==> src/rtl/proc_pkg.sv <==
// Shared processor-side types and widths used by the data-RAM arbiter.
package proc_pkg;

  localparam int P_MEM_address = 8;
  localparam int P_PROC_data   = 8;

  typedef enum logic {M_CPU, M_EXT} master_t;
  typedef enum logic {UNLOCKED, LOCKED_M0} lock_t;

  // A zero MAX_WAIT still needs a one-bit counter to hold its (constant) value.
  function automatic int cnt_width(input int max_wait);
    return (max_wait > 0) ? $clog2(max_wait + 1) : 1;
  endfunction

endpackage

==> src/rtl/arbiter_pamieci_danych_if.sv <==
// Bus bundle between the two RAM masters, the arbiter and the RAM instance.
interface arbiter_pamieci_danych_if #(
  parameter int AW       = proc_pkg::P_MEM_address,
  parameter int DW       = proc_pkg::P_PROC_data,
  parameter int MAX_WAIT = 4
) ();
  import proc_pkg::*;

  localparam int CW = cnt_width(MAX_WAIT);

  logic          m0_req;
  logic          m0_we;
  logic [AW-1:0] m0_addr;
  logic [DW-1:0] m0_wdata;
  logic          m0_lock;
  logic          m0_gnt;
  logic          m0_rvalid;

  logic          m1_req;
  logic          m1_we;
  logic [AW-1:0] m1_addr;
  logic [DW-1:0] m1_wdata;
  logic          m1_gnt;
  logic          m1_rvalid;

  logic [DW-1:0] rdata;
  logic          mem_we;
  logic [AW-1:0] mem_addr;
  logic [DW-1:0] mem_wdata;
  logic [DW-1:0] mem_rdata;
  logic [CW-1:0] wait_cnt;

  modport slave (
    input  m0_req, m0_we, m0_addr, m0_wdata, m0_lock,
    input  m1_req, m1_we, m1_addr, m1_wdata,
    input  mem_rdata,
    output m0_gnt, m0_rvalid, m1_gnt, m1_rvalid, rdata,
    output mem_we, mem_addr, mem_wdata, wait_cnt
  );

  modport master (
    output m0_req, m0_we, m0_addr, m0_wdata, m0_lock,
    output m1_req, m1_we, m1_addr, m1_wdata,
    output mem_rdata,
    input  m0_gnt, m0_rvalid, m1_gnt, m1_rvalid, rdata,
    input  mem_we, mem_addr, mem_wdata, wait_cnt
  );

endinterface

==> src/rtl/arb_glodzenie.sv <==
// Saturating count of consecutive cycles master 1 has lost arbitration.
module arb_glodzenie #(
  parameter int MAX_WAIT = 4,
  parameter int CW       = 3
) (
  input  logic          clk,
  input  logic          rst,
  input  logic          inc,
  input  logic          clr,
  output logic [CW-1:0] cnt,
  output logic          sat
);

  localparam logic [CW-1:0] SAT_VAL = CW'(MAX_WAIT);

  logic [CW-1:0] cnt_q, cnt_d;

  always_comb begin
    cnt_d = cnt_q;
    if (clr)
      cnt_d = '0;
    else if (inc && (cnt_q != SAT_VAL))
      cnt_d = cnt_q + CW'(1);
  end

  always_ff @(posedge clk) begin
    if (!rst)
      cnt_q <= '0;
    else
      cnt_q <= cnt_d;
  end

  assign cnt = cnt_q;
  assign sat = (cnt_q == SAT_VAL);

endmodule

==> src/rtl/arbiter_pamieci_danych.sv <==
// Single-port data RAM arbiter: CPU priority, starvation force for master 1, CPU bus lock.
//   state     | meaning
//   UNLOCKED  | normal arbitration, starvation force active
//   LOCKED_M0 | CPU owns the bus for an atomic sequence; master 1 blocked
module arbiter_pamieci_danych
  import proc_pkg::*;
#(
  parameter int AW       = P_MEM_address,
  parameter int DW       = P_PROC_data,
  parameter int MAX_WAIT = 4
) (
  input  logic                     clk,
  input  logic                     rst,
  arbiter_pamieci_danych_if.slave  bus
);

  localparam int CW = cnt_width(MAX_WAIT);

  lock_t         lock_q, lock_d;
  logic          rv0_q, rv0_d;
  logic          rv1_q, rv1_d;
  logic [DW-1:0] rdata_q, rdata_d;

  logic          locked;
  logic          sat;
  logic          gnt0, gnt1;
  logic [CW-1:0] wait_cnt;
  master_t       winner;
  logic          mem_we_w;
  logic [AW-1:0] mem_addr_w;
  logic [DW-1:0] mem_wdata_w;

  // Grants are held off during reset so nothing reaches the RAM.
  always_comb begin
    locked = (lock_q == LOCKED_M0);
    gnt0   = 1'b0;
    gnt1   = 1'b0;
    if (rst) begin
      if (locked && bus.m0_req)
        gnt0 = 1'b1;
      else if (bus.m1_req && sat && !locked)
        gnt1 = 1'b1;
      else if (bus.m0_req)
        gnt0 = 1'b1;
      else if (bus.m1_req && !(locked && bus.m0_lock))
        gnt1 = 1'b1;
    end
  end

  always_comb begin
    winner      = gnt1 ? M_EXT : M_CPU;
    mem_we_w    = 1'b0;
    mem_addr_w  = '0;
    mem_wdata_w = '0;
    if (gnt0 || gnt1) begin
      case (winner)
        M_CPU: begin
          mem_we_w    = bus.m0_we;
          mem_addr_w  = bus.m0_addr;
          mem_wdata_w = bus.m0_wdata;
        end
        M_EXT: begin
          mem_we_w    = bus.m1_we;
          mem_addr_w  = bus.m1_addr;
          mem_wdata_w = bus.m1_wdata;
        end
        default: ;
      endcase
    end
  end

  always_comb begin
    lock_d = lock_q;
    case (lock_q)
      UNLOCKED:  if (gnt0 && bus.m0_lock) lock_d = LOCKED_M0;
      LOCKED_M0: if (!bus.m0_lock)        lock_d = UNLOCKED;
      default:                            lock_d = UNLOCKED;
    endcase
    rv0_d   = gnt0 && !bus.m0_we;
    rv1_d   = gnt1 && !bus.m1_we;
    rdata_d = rdata_q;
    if (rv0_d || rv1_d)
      rdata_d = bus.mem_rdata;
  end

  always_ff @(posedge clk) begin
    if (!rst) begin
      lock_q  <= UNLOCKED;
      rv0_q   <= 1'b0;
      rv1_q   <= 1'b0;
      rdata_q <= '0;
    end else begin
      lock_q  <= lock_d;
      rv0_q   <= rv0_d;
      rv1_q   <= rv1_d;
      rdata_q <= rdata_d;
    end
  end

  arb_glodzenie #(
    .MAX_WAIT (MAX_WAIT),
    .CW       (CW)
  ) u_glodzenie (
    .clk (clk),
    .rst (rst),
    .inc (bus.m1_req && gnt0),
    .clr (gnt1 || !bus.m1_req),
    .cnt (wait_cnt),
    .sat (sat)
  );

  assign bus.m0_gnt    = gnt0;
  assign bus.m1_gnt    = gnt1;
  assign bus.m0_rvalid = rv0_q;
  assign bus.m1_rvalid = rv1_q;
  assign bus.rdata     = rdata_q;
  assign bus.mem_we    = mem_we_w;
  assign bus.mem_addr  = mem_addr_w;
  assign bus.mem_wdata = mem_wdata_w;
  assign bus.wait_cnt  = wait_cnt;

endmodule

==> src/flat_wrapper.sv <==
// flat-port wrapper written by rule: the top's interface ports become plain ports
module arbiter_pamieci_danych_flat import proc_pkg::*;
#(
  parameter int AW       = P_MEM_address,
  parameter int DW       = P_PROC_data,
  parameter int MAX_WAIT = 4
)
  (clk, rst, bus_m0_req, bus_m0_we, bus_m0_addr, bus_m0_wdata, bus_m0_lock, bus_m1_req, bus_m1_we, bus_m1_addr, bus_m1_wdata, bus_mem_rdata, bus_m0_gnt, bus_m0_rvalid, bus_m1_gnt, bus_m1_rvalid, bus_rdata, bus_mem_we, bus_mem_addr, bus_mem_wdata, bus_wait_cnt);
  arbiter_pamieci_danych_if #(.AW(AW), .DW(DW), .MAX_WAIT(MAX_WAIT)) bus_i ();
  input  logic clk;
  input  logic rst;
  input wire logic [$bits(bus_i.m0_req)-1:0] bus_m0_req;
  input wire logic [$bits(bus_i.m0_we)-1:0] bus_m0_we;
  input wire logic [$bits(bus_i.m0_addr)-1:0] bus_m0_addr;
  input wire logic [$bits(bus_i.m0_wdata)-1:0] bus_m0_wdata;
  input wire logic [$bits(bus_i.m0_lock)-1:0] bus_m0_lock;
  input wire logic [$bits(bus_i.m1_req)-1:0] bus_m1_req;
  input wire logic [$bits(bus_i.m1_we)-1:0] bus_m1_we;
  input wire logic [$bits(bus_i.m1_addr)-1:0] bus_m1_addr;
  input wire logic [$bits(bus_i.m1_wdata)-1:0] bus_m1_wdata;
  input wire logic [$bits(bus_i.mem_rdata)-1:0] bus_mem_rdata;
  output wire logic [$bits(bus_i.m0_gnt)-1:0] bus_m0_gnt;
  output wire logic [$bits(bus_i.m0_rvalid)-1:0] bus_m0_rvalid;
  output wire logic [$bits(bus_i.m1_gnt)-1:0] bus_m1_gnt;
  output wire logic [$bits(bus_i.m1_rvalid)-1:0] bus_m1_rvalid;
  output wire logic [$bits(bus_i.rdata)-1:0] bus_rdata;
  output wire logic [$bits(bus_i.mem_we)-1:0] bus_mem_we;
  output wire logic [$bits(bus_i.mem_addr)-1:0] bus_mem_addr;
  output wire logic [$bits(bus_i.mem_wdata)-1:0] bus_mem_wdata;
  output wire logic [$bits(bus_i.wait_cnt)-1:0] bus_wait_cnt;
  assign bus_i.m0_req = bus_m0_req;
  assign bus_i.m0_we = bus_m0_we;
  assign bus_i.m0_addr = bus_m0_addr;
  assign bus_i.m0_wdata = bus_m0_wdata;
  assign bus_i.m0_lock = bus_m0_lock;
  assign bus_i.m1_req = bus_m1_req;
  assign bus_i.m1_we = bus_m1_we;
  assign bus_i.m1_addr = bus_m1_addr;
  assign bus_i.m1_wdata = bus_m1_wdata;
  assign bus_i.mem_rdata = bus_mem_rdata;
  assign bus_m0_gnt = bus_i.m0_gnt;
  assign bus_m0_rvalid = bus_i.m0_rvalid;
  assign bus_m1_gnt = bus_i.m1_gnt;
  assign bus_m1_rvalid = bus_i.m1_rvalid;
  assign bus_rdata = bus_i.rdata;
  assign bus_mem_we = bus_i.mem_we;
  assign bus_mem_addr = bus_i.mem_addr;
  assign bus_mem_wdata = bus_i.mem_wdata;
  assign bus_wait_cnt = bus_i.wait_cnt;
  arbiter_pamieci_danych #(.AW(AW), .DW(DW), .MAX_WAIT(MAX_WAIT)) u_core (.clk(clk), .rst(rst), .bus(bus_i));
endmodule
==> config.mk <==
export PLATFORM = ihp-sg13g2
export DESIGN_NAME = arbiter_pamieci_danych_flat
export DESIGN_NICKNAME = d
export VERILOG_FILES = /design/src/rtl/proc_pkg.sv /design/src/rtl/arbiter_pamieci_danych_if.sv /design/src/rtl/arb_glodzenie.sv /design/src/rtl/arbiter_pamieci_danych.sv /design/src/flat_wrapper.sv
export SDC_FILE = /design/constraint.sdc
export NUM_CORES = 1
export LEC_CHECK = 0
export BUFFER_PORTS_ARGS = -buffer_cell sg13g2_buf_2
export CAP_MARGIN = 20
export CORE_MARGIN = 17
export CORE_UTILIZATION = 25
export CTS_CLUSTER_DIAMETER = 60
export DETAILED_ROUTE_END_ITERATION = 10
export SKIP_CTS_REPAIR_TIMING = 1
export SLEW_MARGIN = 25
export SYNTH_ARGS = -nofsm -noshare
export SYNTH_HDL_FRONTEND = slang
export SYNTH_SLANG_ARGS = --single-unit
export TNS_END_PERCENT = 5
==> constraint.sdc <==
create_clock -name clk -period 1.2 [get_ports clk]
set_input_delay 0.24 -clock clk [delete_from_list [all_inputs] [get_ports clk]]
set_output_delay 0.24 -clock clk [all_outputs]
set_load 0.01 [all_outputs]
==> results of run 1 <==
[power by group]
part           switching [W]  total, W  internal (W)
Combinational       0.000121  0.000252      0.000131
Clock              0.0000919  0.000184     0.0000923
Sequential        0.00000625  0.000662      0.000656
[critical path: stages (launching register included)]
cell and delay (ps):
dfrbpq_2 190, nor2b_2 130, a21o_2 160, buf_8 90, nand3_1 70, a21oi_1 100
buf_2 100
[metal layers]
metal,share of wire (%),routed length (um),global-route usage [%]
Metal3,34,1860,6.49
Metal4,0.88,48,0
Metal5,0,0,0
Metal2,65,3570,15.3
[through the flow]
step	TNS [ps]	power, W	cell area (um2)	setup WS [ps]	std cells
after floorplan	0	0.000786	1940	94.3	147
after global placement	0	0.000909	2730	19.8	236
after detailed placement	0	0.000912	2730	8.83	236
after CTS	-2300	0.00110	2770	-165	239
after global routing	-2030	0.00116	2840	-142	241
final	-778	0.00110	2840	-63.3	241
[logic make-up after synthesis]
logic type / count (synthesis)
compound gates: 42
xor+xnor: 2
buf+inv: 14
flops: 14
mux: 8
other cells: 1
simple gates: 53
[Yosys cell counts]
| master | instances | area (um2) |
|---|---|---|
| nor2b_1 | 2 | 18.1 |
| nor2_2 | 1 | 10.9 |
| a21oi_1 | 22 | 200 |
| nand2_1 | 4 | 29.0 |
| o21ai_1 | 18 | 163 |
| and2_1 | 17 | 154 |
| buf_1 | 9 | 65.3 |
| buf_4 | 1 | 14.5 |
| buf_2 | 1 | 9.07 |
| nand3_1 | 19 | 172 |
| tiehi | 1 | 7.26 |
| nor3_1 | 2 | 18.1 |
| mux2_1 | 8 | 145 |
| nor2b_2 | 1 | 12.7 |
| xor2_1 | 2 | 29.0 |
| inv_1 | 2 | 10.9 |
| and3_1 | 1 | 12.7 |
| dfrbpq_1 | 14 | 686 |
| a21o_1 | 1 | 12.7 |
| nor2_1 | 6 | 43.5 |
| buf_8 | 1 | 23.6 |
| a22oi_1 | 1 | 10.8 |
[worst min-delay path by stage]
stage / start / endpoint / cells past startpoint
floorplan: u_core.lock_q$_SDFF_PN0_ / u_core.lock_q$_SDFF_PN0_ / 2
global placement: u_core.lock_q$_SDFF_PN0_ / u_core.lock_q$_SDFF_PN0_ / 2
detailed placement: u_core.lock_q$_SDFF_PN0_ / u_core.lock_q$_SDFF_PN0_ / 2
CTS: bus_m0_we / u_core.bus.m0_rvalid$_SDFF_PN0_ / 2
global route: bus_m1_we / u_core.bus.m1_rvalid$_SDFF_PN0_ / 2
finish: bus_m0_we / u_core.bus.m0_rvalid$_SDFF_PN0_ / 2
[sequential cells by signal, summed over array words and instances, names as in the netlist]
signal	cells
u_core.bus.m0_rvalid	1
u_core.bus.m1_rvalid	1
u_core.bus.rdata	8
u_core.lock_q	1
u_core.u_glodzenie.cnt	3
[cell type report]
type / instances / area (um2)
fillers: 486 / 4260
repair buffers: 103 / 954
multi-input cells: 105 / 1050
inverters: 2 / 10.9
flip-flops and latches: 14 / 689
clock buffers: 3 / 43.5
tie cells: 14 / 102
==> results.ini, run 1 <==
[synth]
synth_compound_area_share_pct = 20.9
netlist_area_mm2 = 0.00185
synth_cell_type_count = 22
synth_xor_area_share_pct = 1.57
syn_inst = 134
synth_comb_area_leader = simple AND/OR/NAND/NOR gates
ys_seq_area_share_pct = 37.1
avgSynthCellArea_um2 = 13.8
synth_mux_area_share_pct = 7.85
ys_ff_latch = 14
synth-simple-area-share_pct = 25.5
ys_warn_count = 1

[drt]
vias = 1220
first_iter_violations = 40
drtPass1Iterations = 4
drt-vias-per-instance = 5.06
postRouteWirelength_um = 5470
wl_per_cell_um = 22.7
ant_nets = 0
drc = 0

[floorplanning]
fp-row-count = 22
core_area_mm2 = 0.00711
die_y_um = 120
tap_cells = 0
pin_count = 79
die-area_mm2 = 0.0144
initial_utilization_pct = 26.0
die_w_um = 120

[placement]
port_buffers = 78
hpwlAfterDp_um = 4690
place.gp.congestion = 0.483

[worst_setup_path]
worstPathRequired_ps = 960
startpoint = u_core.u_glodzenie.cnt[2]$_SDFFE_PP0P_
r2r_start = u_core.lock_q$_SDFF_PN0_
r2r-end = u_core.bus.rdata[4]$_SDFFE_PN0P_
end_kind = output port
arrival_ps = 1020
reg2regPathDepth = 6
r2r_slack_ps = 100
critPathLaunchType = register
cp-endpoint = bus_mem_addr[6]
crit_fanout = 8
crit_type = register to output port

[sta]
setup_violations = 17
drv_fanout = 0
hold_viol = 0
rsz0062_at_grt = true
drv_slew = 0
fin_skew_ps = 0.999
worstMarginPinSlew_ps = 198
post-route-min-period_ps = 1260
max_freq_mhz = 792
finalCritPeriodShare_pct = 105
layout_setup_ws_ps = -63.3
slew_headroom_pct = 92.1
hold_ws_ps = 198

[global_route]
grt_antenna_before_repair = 0
grt_pass1_wl_um = 8290
grt_max_degree = 9
grt_pass1_vias = 1225
overflow = 0
grt_use_total_pct = 5.17

[clock_tree]
cts_buffers = 3
insertion_delay_ps = 170
cts_sinks = 14
cts.htree.levels = 1
clock-root-buffer = buf_4
clkTransAtPathRegs_ps = 50
tritoncts = built
cts_max_path_buffers = 2

[finish]
syn_to_final_growth_pct = 53.9
fin_util_pct = 40.0
layout_commonest_cell = buf_2
diodes = 0
nets = 290
drive_above_1_share_pct = 39.0
final_cell_mix = 79 x buf_2, 20 x a21oi_1, 19 x nand3_1, 19 x buf_1, 18 x o21ai_1

[pwr]
power_leakage_nw = 278
irDropWorstVdd_mv = 3.42
p_per_area_mw_per_mm2 = 386

[run_status]
violations = negative setup slack
outcome = complete, but fails checks

[min_path]
worstHoldPathType = primary input to register

[job]
drv_cap = 0

Note: power is estimated with default switching activity, not from simulation.
==> run 2: changes to the inputs <==
--- a/config.mk
+++ b/config.mk
@@ -11,6 +11,7 @@
 export CORE_UTILIZATION = 25
 export CTS_CLUSTER_DIAMETER = 60
 export DETAILED_ROUTE_END_ITERATION = 10
+export SETUP_SLACK_MARGIN = 0.1
 export SKIP_CTS_REPAIR_TIMING = 1
 export SLEW_MARGIN = 25
 export SYNTH_ARGS = -nofsm -noshare
==> run 2 against run 1 <==
The flow still finishes with violations (negative setup slack). First-iteration DRC count grew 35%. Largest power group unchanged. Worst setup slack lost 33 ps. Highest routed layer unchanged. Clock power is essentially flat. Total power grew 1.9%. Sequential share of layout area shrank 0.79 points. Critical endpoint is now bus_mem_wdata[7]. Maximum frequency shrank 2.5%. Register-to-register slack is essentially flat. Worst hold slack lost 9.5 ps. Sequential power is essentially flat. Final cell count grew 0.83%. Sequential cell count is the same.
==> results.ini, run 2 (synthesized netlist as in run 1, its figures left out) <==
[floorplanning]
initial_utilization_pct = 26.0  ; unchanged
tap_cells = 0  ; unchanged
fp-row-count = 22  ; unchanged
die-area_mm2 = 0.0144  ; unchanged
die_y_um = 120  ; unchanged
die_w_um = 120  ; unchanged
pin_count = 79  ; unchanged
core_area_mm2 = 0.00711  ; unchanged

[worst_setup_path]
r2r_start = u_core.lock_q$_SDFF_PN0_  ; unchanged
cp_num_buf_inv = 2  ; unchanged
cp_top_family = compound AO/OA/AOI/OAI gates  ; unchanged
critPathMaxStageDelay_ps = 190  ; about the same
crit_cells = 6  ; unchanged
reg2regPathDepth = 6  ; unchanged
crit_chain = nor2b_2 > a21o_2 > buf_8 > nand3_1 > a21oi_1 > buf_2  ; unchanged
startpoint = u_core.u_glodzenie.cnt[2]$_SDFFE_PP0P_  ; unchanged
end_kind = output port  ; unchanged
cp_slowest_cell = dfrbpq_2  ; unchanged
crit_type = register to output port  ; unchanged
critPathLaunchType = register  ; unchanged
crit_fanout = 4  ; was 8
worstPathRequired_ps = 960  ; about the same
arrival_ps = 1060  ; was 1020 ps

[global_route]
grt_max_degree = 9  ; unchanged
overflow = 0  ; unchanged
grt_pass1_wl_um = 8080  ; was 8290 um
grt_antenna_before_repair = 0  ; unchanged
grt_pass1_vias = 1239  ; was 1,225
grt_use_total_pct = 5.07  ; was 5.17%

[sta]
post-route-min-period_ps = 1300  ; was 1260 ps
setup_violations = 17  ; unchanged
worstMarginPinSlew_ps = 160  ; was 198 ps
hold_viol = 0  ; unchanged
slew_headroom_pct = 93.6  ; was 92.1%
layout_setup_ws_ps = -96.2  ; was -63.3 ps
max_freq_mhz = 772  ; was 792 MHz
drv_fanout = 0  ; unchanged
rsz0062_at_grt = true  ; unchanged
drv_slew = 0  ; unchanged
finalCritPeriodShare_pct = 108  ; was 105%
fin_skew_ps = 3.34  ; was 0.999 ps

[placement]
dpl_cell_area_mm2 = 0.00280  ; was 0.00273 mm2
hpwlAfterDp_um = 4790  ; was 4690 um
port_buffers = 78  ; unchanged
place.gp.congestion = 0.500  ; was 0.483
pre_cts_ws_ps = -7.26  ; was 8.83 ps

[finish]
syn_to_final_growth_pct = 59.5  ; was 53.9%
final_cell_mix = 82 x buf_2, 19 x nand3_1, 18 x o21ai_1  ; was 79 x buf_2, 20 x a21oi_1, 19 x nand3_1, 19 x buf_1, 18 x o21ai_1
finalInstanceArea_mm2 = 0.00295  ; was 0.00284 mm2
layout_commonest_cell = buf_2  ; unchanged
largest_reg_flops = 8  ; unchanged
drive_above_1_share_pct = 43.2  ; was 39.0%
diodes = 0  ; unchanged
nets = 292  ; was 290
fillers = 471  ; was 486

[clock_tree]
tritoncts = built  ; unchanged
clkTransAtPathRegs_ps = 50  ; about the same
clock-root-buffer = buf_4  ; unchanged
cts_buffers = 3  ; unchanged
insertion_delay_ps = 180  ; was 170 ps
cts_sinks = 14  ; unchanged
cts.htree.levels = 1  ; unchanged
cts_max_path_buffers = 2  ; unchanged

[drt]
wl_metal4_um = 54  ; was 48 um
drc = 0  ; unchanged
first_iter_violations = 54  ; was 40
wl_metal3_um = 2020  ; was 1860 um
drt-vias-per-instance = 5.02  ; was 5.06
ant_nets = 0  ; unchanged
highest_layer = Metal4  ; unchanged
vias = 1219  ; was 1,220
metal2_length_um = 3480  ; was 3570 um
drtPass1Iterations = 4  ; unchanged
postRouteWirelength_um = 5550  ; was 5470 um
wl_per_cell_um = 22.9  ; was 22.7 um

[pwr]
irDropWorstVdd_mv = 2.07  ; was 3.42 mV
p_total_w = 0.00112  ; was 0.00110 W
power_leakage_nw = 277  ; was 278 nW
p_per_area_mw_per_mm2 = 380  ; was 386 mW/mm2

[run_status]
outcome = complete, but fails checks  ; unchanged
violations = negative setup slack  ; unchanged

[min_path]
min_from = bus_m0_we  ; unchanged
min_path_cells = 2  ; unchanged
worstHoldPathType = primary input to register  ; unchanged

[job]
drv_cap = 0  ; unchanged

[run 2: final cells by class]
type / count / area [um2] / area share, %
timing repair buffer: 105 / 1040 / 35.3
sequential: 14 / 691 / 23.4
clock buffer: 3 / 43.5 / 1.48
tie: 14 / 102 / 3.45
multi-input combinational: 105 / 1060 / 36.0
inverter: 2 / 10.9 / 0.369
[run 2: power by group]
group	switching [W]	internal [W]
Combinational	0.000125	0.000146
Clock	0.0000941	0.0000923
Sequential	0.00000659	0.000656
[run 2: path summary, 6_finish.rpt]
kind / slack [ps] / end
max: -100 / bus_mem_wdata[7]
min: 190 / u_core.bus.m0_rvalid$_SDFF_PN0_
max reg2reg: 110 / u_core.bus.rdata[5]$_SDFFE_PN0P_
min reg2reg: 320 / u_core.lock_q$_SDFF_PN0_
[run 2: worst register-to-register path, delay by kind of cell, from the launching register on]
kind / cells / stage delay, ps
compound gates: 3 / 390
flops: 1 / 210
buf+inv: 2 / 210
mux: 1 / 160
[run 2: per-layer routing]
layer / global-route usage (%) / up-vias
Metal1: - / 681
Metal2: 14.2 / 520
Metal3: 6.94 / 18
Metal4: 0 / 0
Metal5: 0 / -
[run 2: stage by stage]
stage | TNS [ps] | util [%] | instances | hold slack [ps]
floorplan | 0 | - | 147 | 292
global placement | 0 | 39.4 | 237 | 307
detailed placement | -15.2 | 39.4 | 237 | 319
CTS | -2680 | 40.0 | 240 | 184
global route | -2750 | 41.5 | 243 | 185
finish | -1350 | 41.5 | 243 | 188
==> run 3: changes to the inputs <==
--- a/config.mk
+++ b/config.mk
@@ -11,6 +11,7 @@
 export CORE_UTILIZATION = 25
 export CTS_CLUSTER_DIAMETER = 60
 export DETAILED_ROUTE_END_ITERATION = 10
+export MAX_ROUTING_LAYER = Metal4
 export SETUP_SLACK_MARGIN = 0.1
 export SKIP_CTS_REPAIR_TIMING = 1
 export SLEW_MARGIN = 25
==> run 3 against run 2 <==
The flow still finishes with violations (negative setup slack). Total power rose by 0.18%. Via count barely moved. Clock skew barely moved. First-iteration DRC count fell by 13%. Clock power barely moved. Utilization did not move. Critical endpoint is now bus_mem_addr[5]. Largest power group unchanged.
==> results.ini, run 3 (synthesized netlist as in run 1, its figures left out) <==
[finish]
largest_reg_flops = 8  ; unchanged
diodes = 0  ; unchanged
final_cell_mix = 82 x buf_2, 19 x nand3_1, 18 x o21ai_1  ; unchanged
fillers = 471  ; unchanged
multi_input_area_mm2 = 0.00106  ; unchanged
fin_util_pct = 41.5  ; unchanged
regArea_um2 = 691  ; unchanged
drive_above_1_share_pct = 43.2  ; unchanged
layout_commonest_cell = buf_2  ; unchanged
nets = 292  ; unchanged
syn_to_final_growth_pct = 59.5  ; unchanged

[sta]
max_freq_mhz = 773  ; was 772 MHz
drv_fanout = 0  ; unchanged
hold_ws_ps = 186  ; was 188 ps
hold_viol = 0  ; unchanged
finalCritPeriodShare_pct = 108  ; about the same
drv_slew = 0  ; unchanged
worstMarginPinSlew_ps = 160  ; about the same
setup_violations = 17  ; unchanged
rsz0062_at_grt = true  ; unchanged
fin_skew_ps = 3.18  ; was 3.34 ps
post-route-min-period_ps = 1290  ; was 1300 ps
layout_setup_ws_ps = -94.0  ; was -96.2 ps
slew_headroom_pct = 93.6  ; about the same

[run_status]
outcome = complete, but fails checks  ; unchanged
violations = negative setup slack  ; unchanged

[clock_tree]
cts.htree.levels = 1  ; unchanged
clkTransAtPathRegs_ps = 50  ; about the same
cts_sinks = 14  ; unchanged
tritoncts = built  ; unchanged
cts_buffers = 3  ; unchanged
cts_max_path_buffers = 2  ; unchanged
insertion_delay_ps = 180  ; about the same
clock-root-buffer = buf_4  ; unchanged

[worst_setup_path]
critPathLaunchType = register  ; unchanged
arrival_ps = 1050  ; was 1060 ps
end_kind = output port  ; unchanged
worstPathRequired_ps = 960  ; about the same
crit_fanout = 8  ; was 4
crit_type = register to output port  ; unchanged
reg2regPathDepth = 6  ; unchanged

[drt]
ant_nets = 0  ; unchanged
drtPass1Iterations = 4  ; unchanged
first_iter_violations = 47  ; was 54
drt-vias-per-instance = 5.02  ; about the same
vias = 1220  ; was 1,219
drc = 0  ; unchanged
postRouteWirelength_um = 5560  ; was 5550 um
wl_per_cell_um = 22.9  ; about the same

[floorplanning]
die-area_mm2 = 0.0144  ; unchanged
tap_cells = 0  ; unchanged
initial_utilization_pct = 26.0  ; unchanged
die_y_um = 120  ; unchanged
die_w_um = 120  ; unchanged
pin_count = 79  ; unchanged
fp-row-count = 22  ; unchanged
core_area_mm2 = 0.00711  ; unchanged

[placement]
port_buffers = 78  ; unchanged
pre_cts_ws_ps = -7.26  ; unchanged
hpwlAfterDp_um = 4790  ; unchanged
place.gp.congestion = 0.621  ; was 0.500

[global_route]
grt_max_degree = 9  ; unchanged
grt_use_total_pct = 7.05  ; was 5.07%
grt_antenna_before_repair = 0  ; unchanged
grt_pass1_vias = 1241  ; was 1,239
grt_pass1_wl_um = 8090  ; was 8080 um
overflow = 0  ; unchanged

[min_path]
worstHoldPathType = primary input to register  ; unchanged
min_path_cells = 2  ; unchanged

[pwr]
power_leakage_nw = 277  ; unchanged
irDropWorstVdd_mv = 2.07  ; about the same
p_per_area_mw_per_mm2 = 381  ; was 380 mW/mm2

[job]
drv_cap = 0  ; unchanged

[run 3: routing by layer]
layer	vias up	track usage [%]	wire [um]	share of wire, %
Metal2	525	14.3	3510	63
Metal3	14	6.89	2010	36
Metal4	0	0	29	0.52
Metal1	681	-	-	-
Metal5	-	-	0	0
[run 3: layout make-up]
cell class	count	area share, %
Multi-Input combinational cell	105	36.0
Timing Repair Buffer	105	35.3
Sequential cell	14	23.4
Tie cell	14	3.45
Clock buffer	3	1.48
Inverter	2	0.369
[run 3: final timing paths]
kind	startpoint	end	slack, ps
hold reg to reg	u_core.lock_q$_SDFF_PN0_	u_core.lock_q$_SDFF_PN0_	310
setup reg to reg	u_core.lock_q$_SDFF_PN0_	u_core.bus.rdata[5]$_SDFFE_PN0P_	110
hold / removal	bus_m0_we	u_core.bus.m0_rvalid$_SDFF_PN0_	190
setup / recovery	u_core.u_glodzenie.cnt[2]$_SDFFE_PP0P_	bus_mem_addr[5]	-90
[run 3: critical path, cell delays in order (launching register included)]
cell and delay (ps):
dfrbpq_2 190, nor2b_2 140, a21o_2 180, buf_8 100
nand3_1 90, a21oi_1 80, buf_2 90
[run 3: report_power, final]
part | internal [W] | switching, W
Combinational | 0.000146 | 0.000125
Clock | 0.0000923 | 0.0000958
Sequential | 0.000656 | 0.00000663
Total | 0.000894 | 0.000227
[run 3: per-stage QoR]
step                      area, um2  total power, W  setup TNS [ps]  cells
after global routing           2950         0.00117           -2750    243
final                          2950         0.00112           -1340    243
after detailed placement       2800        0.000926           -15.2    237
after global placement         2800        0.000923               0    237
after floorplan                1950        0.000787               0    147
after CTS                      2840         0.00111           -2680    240
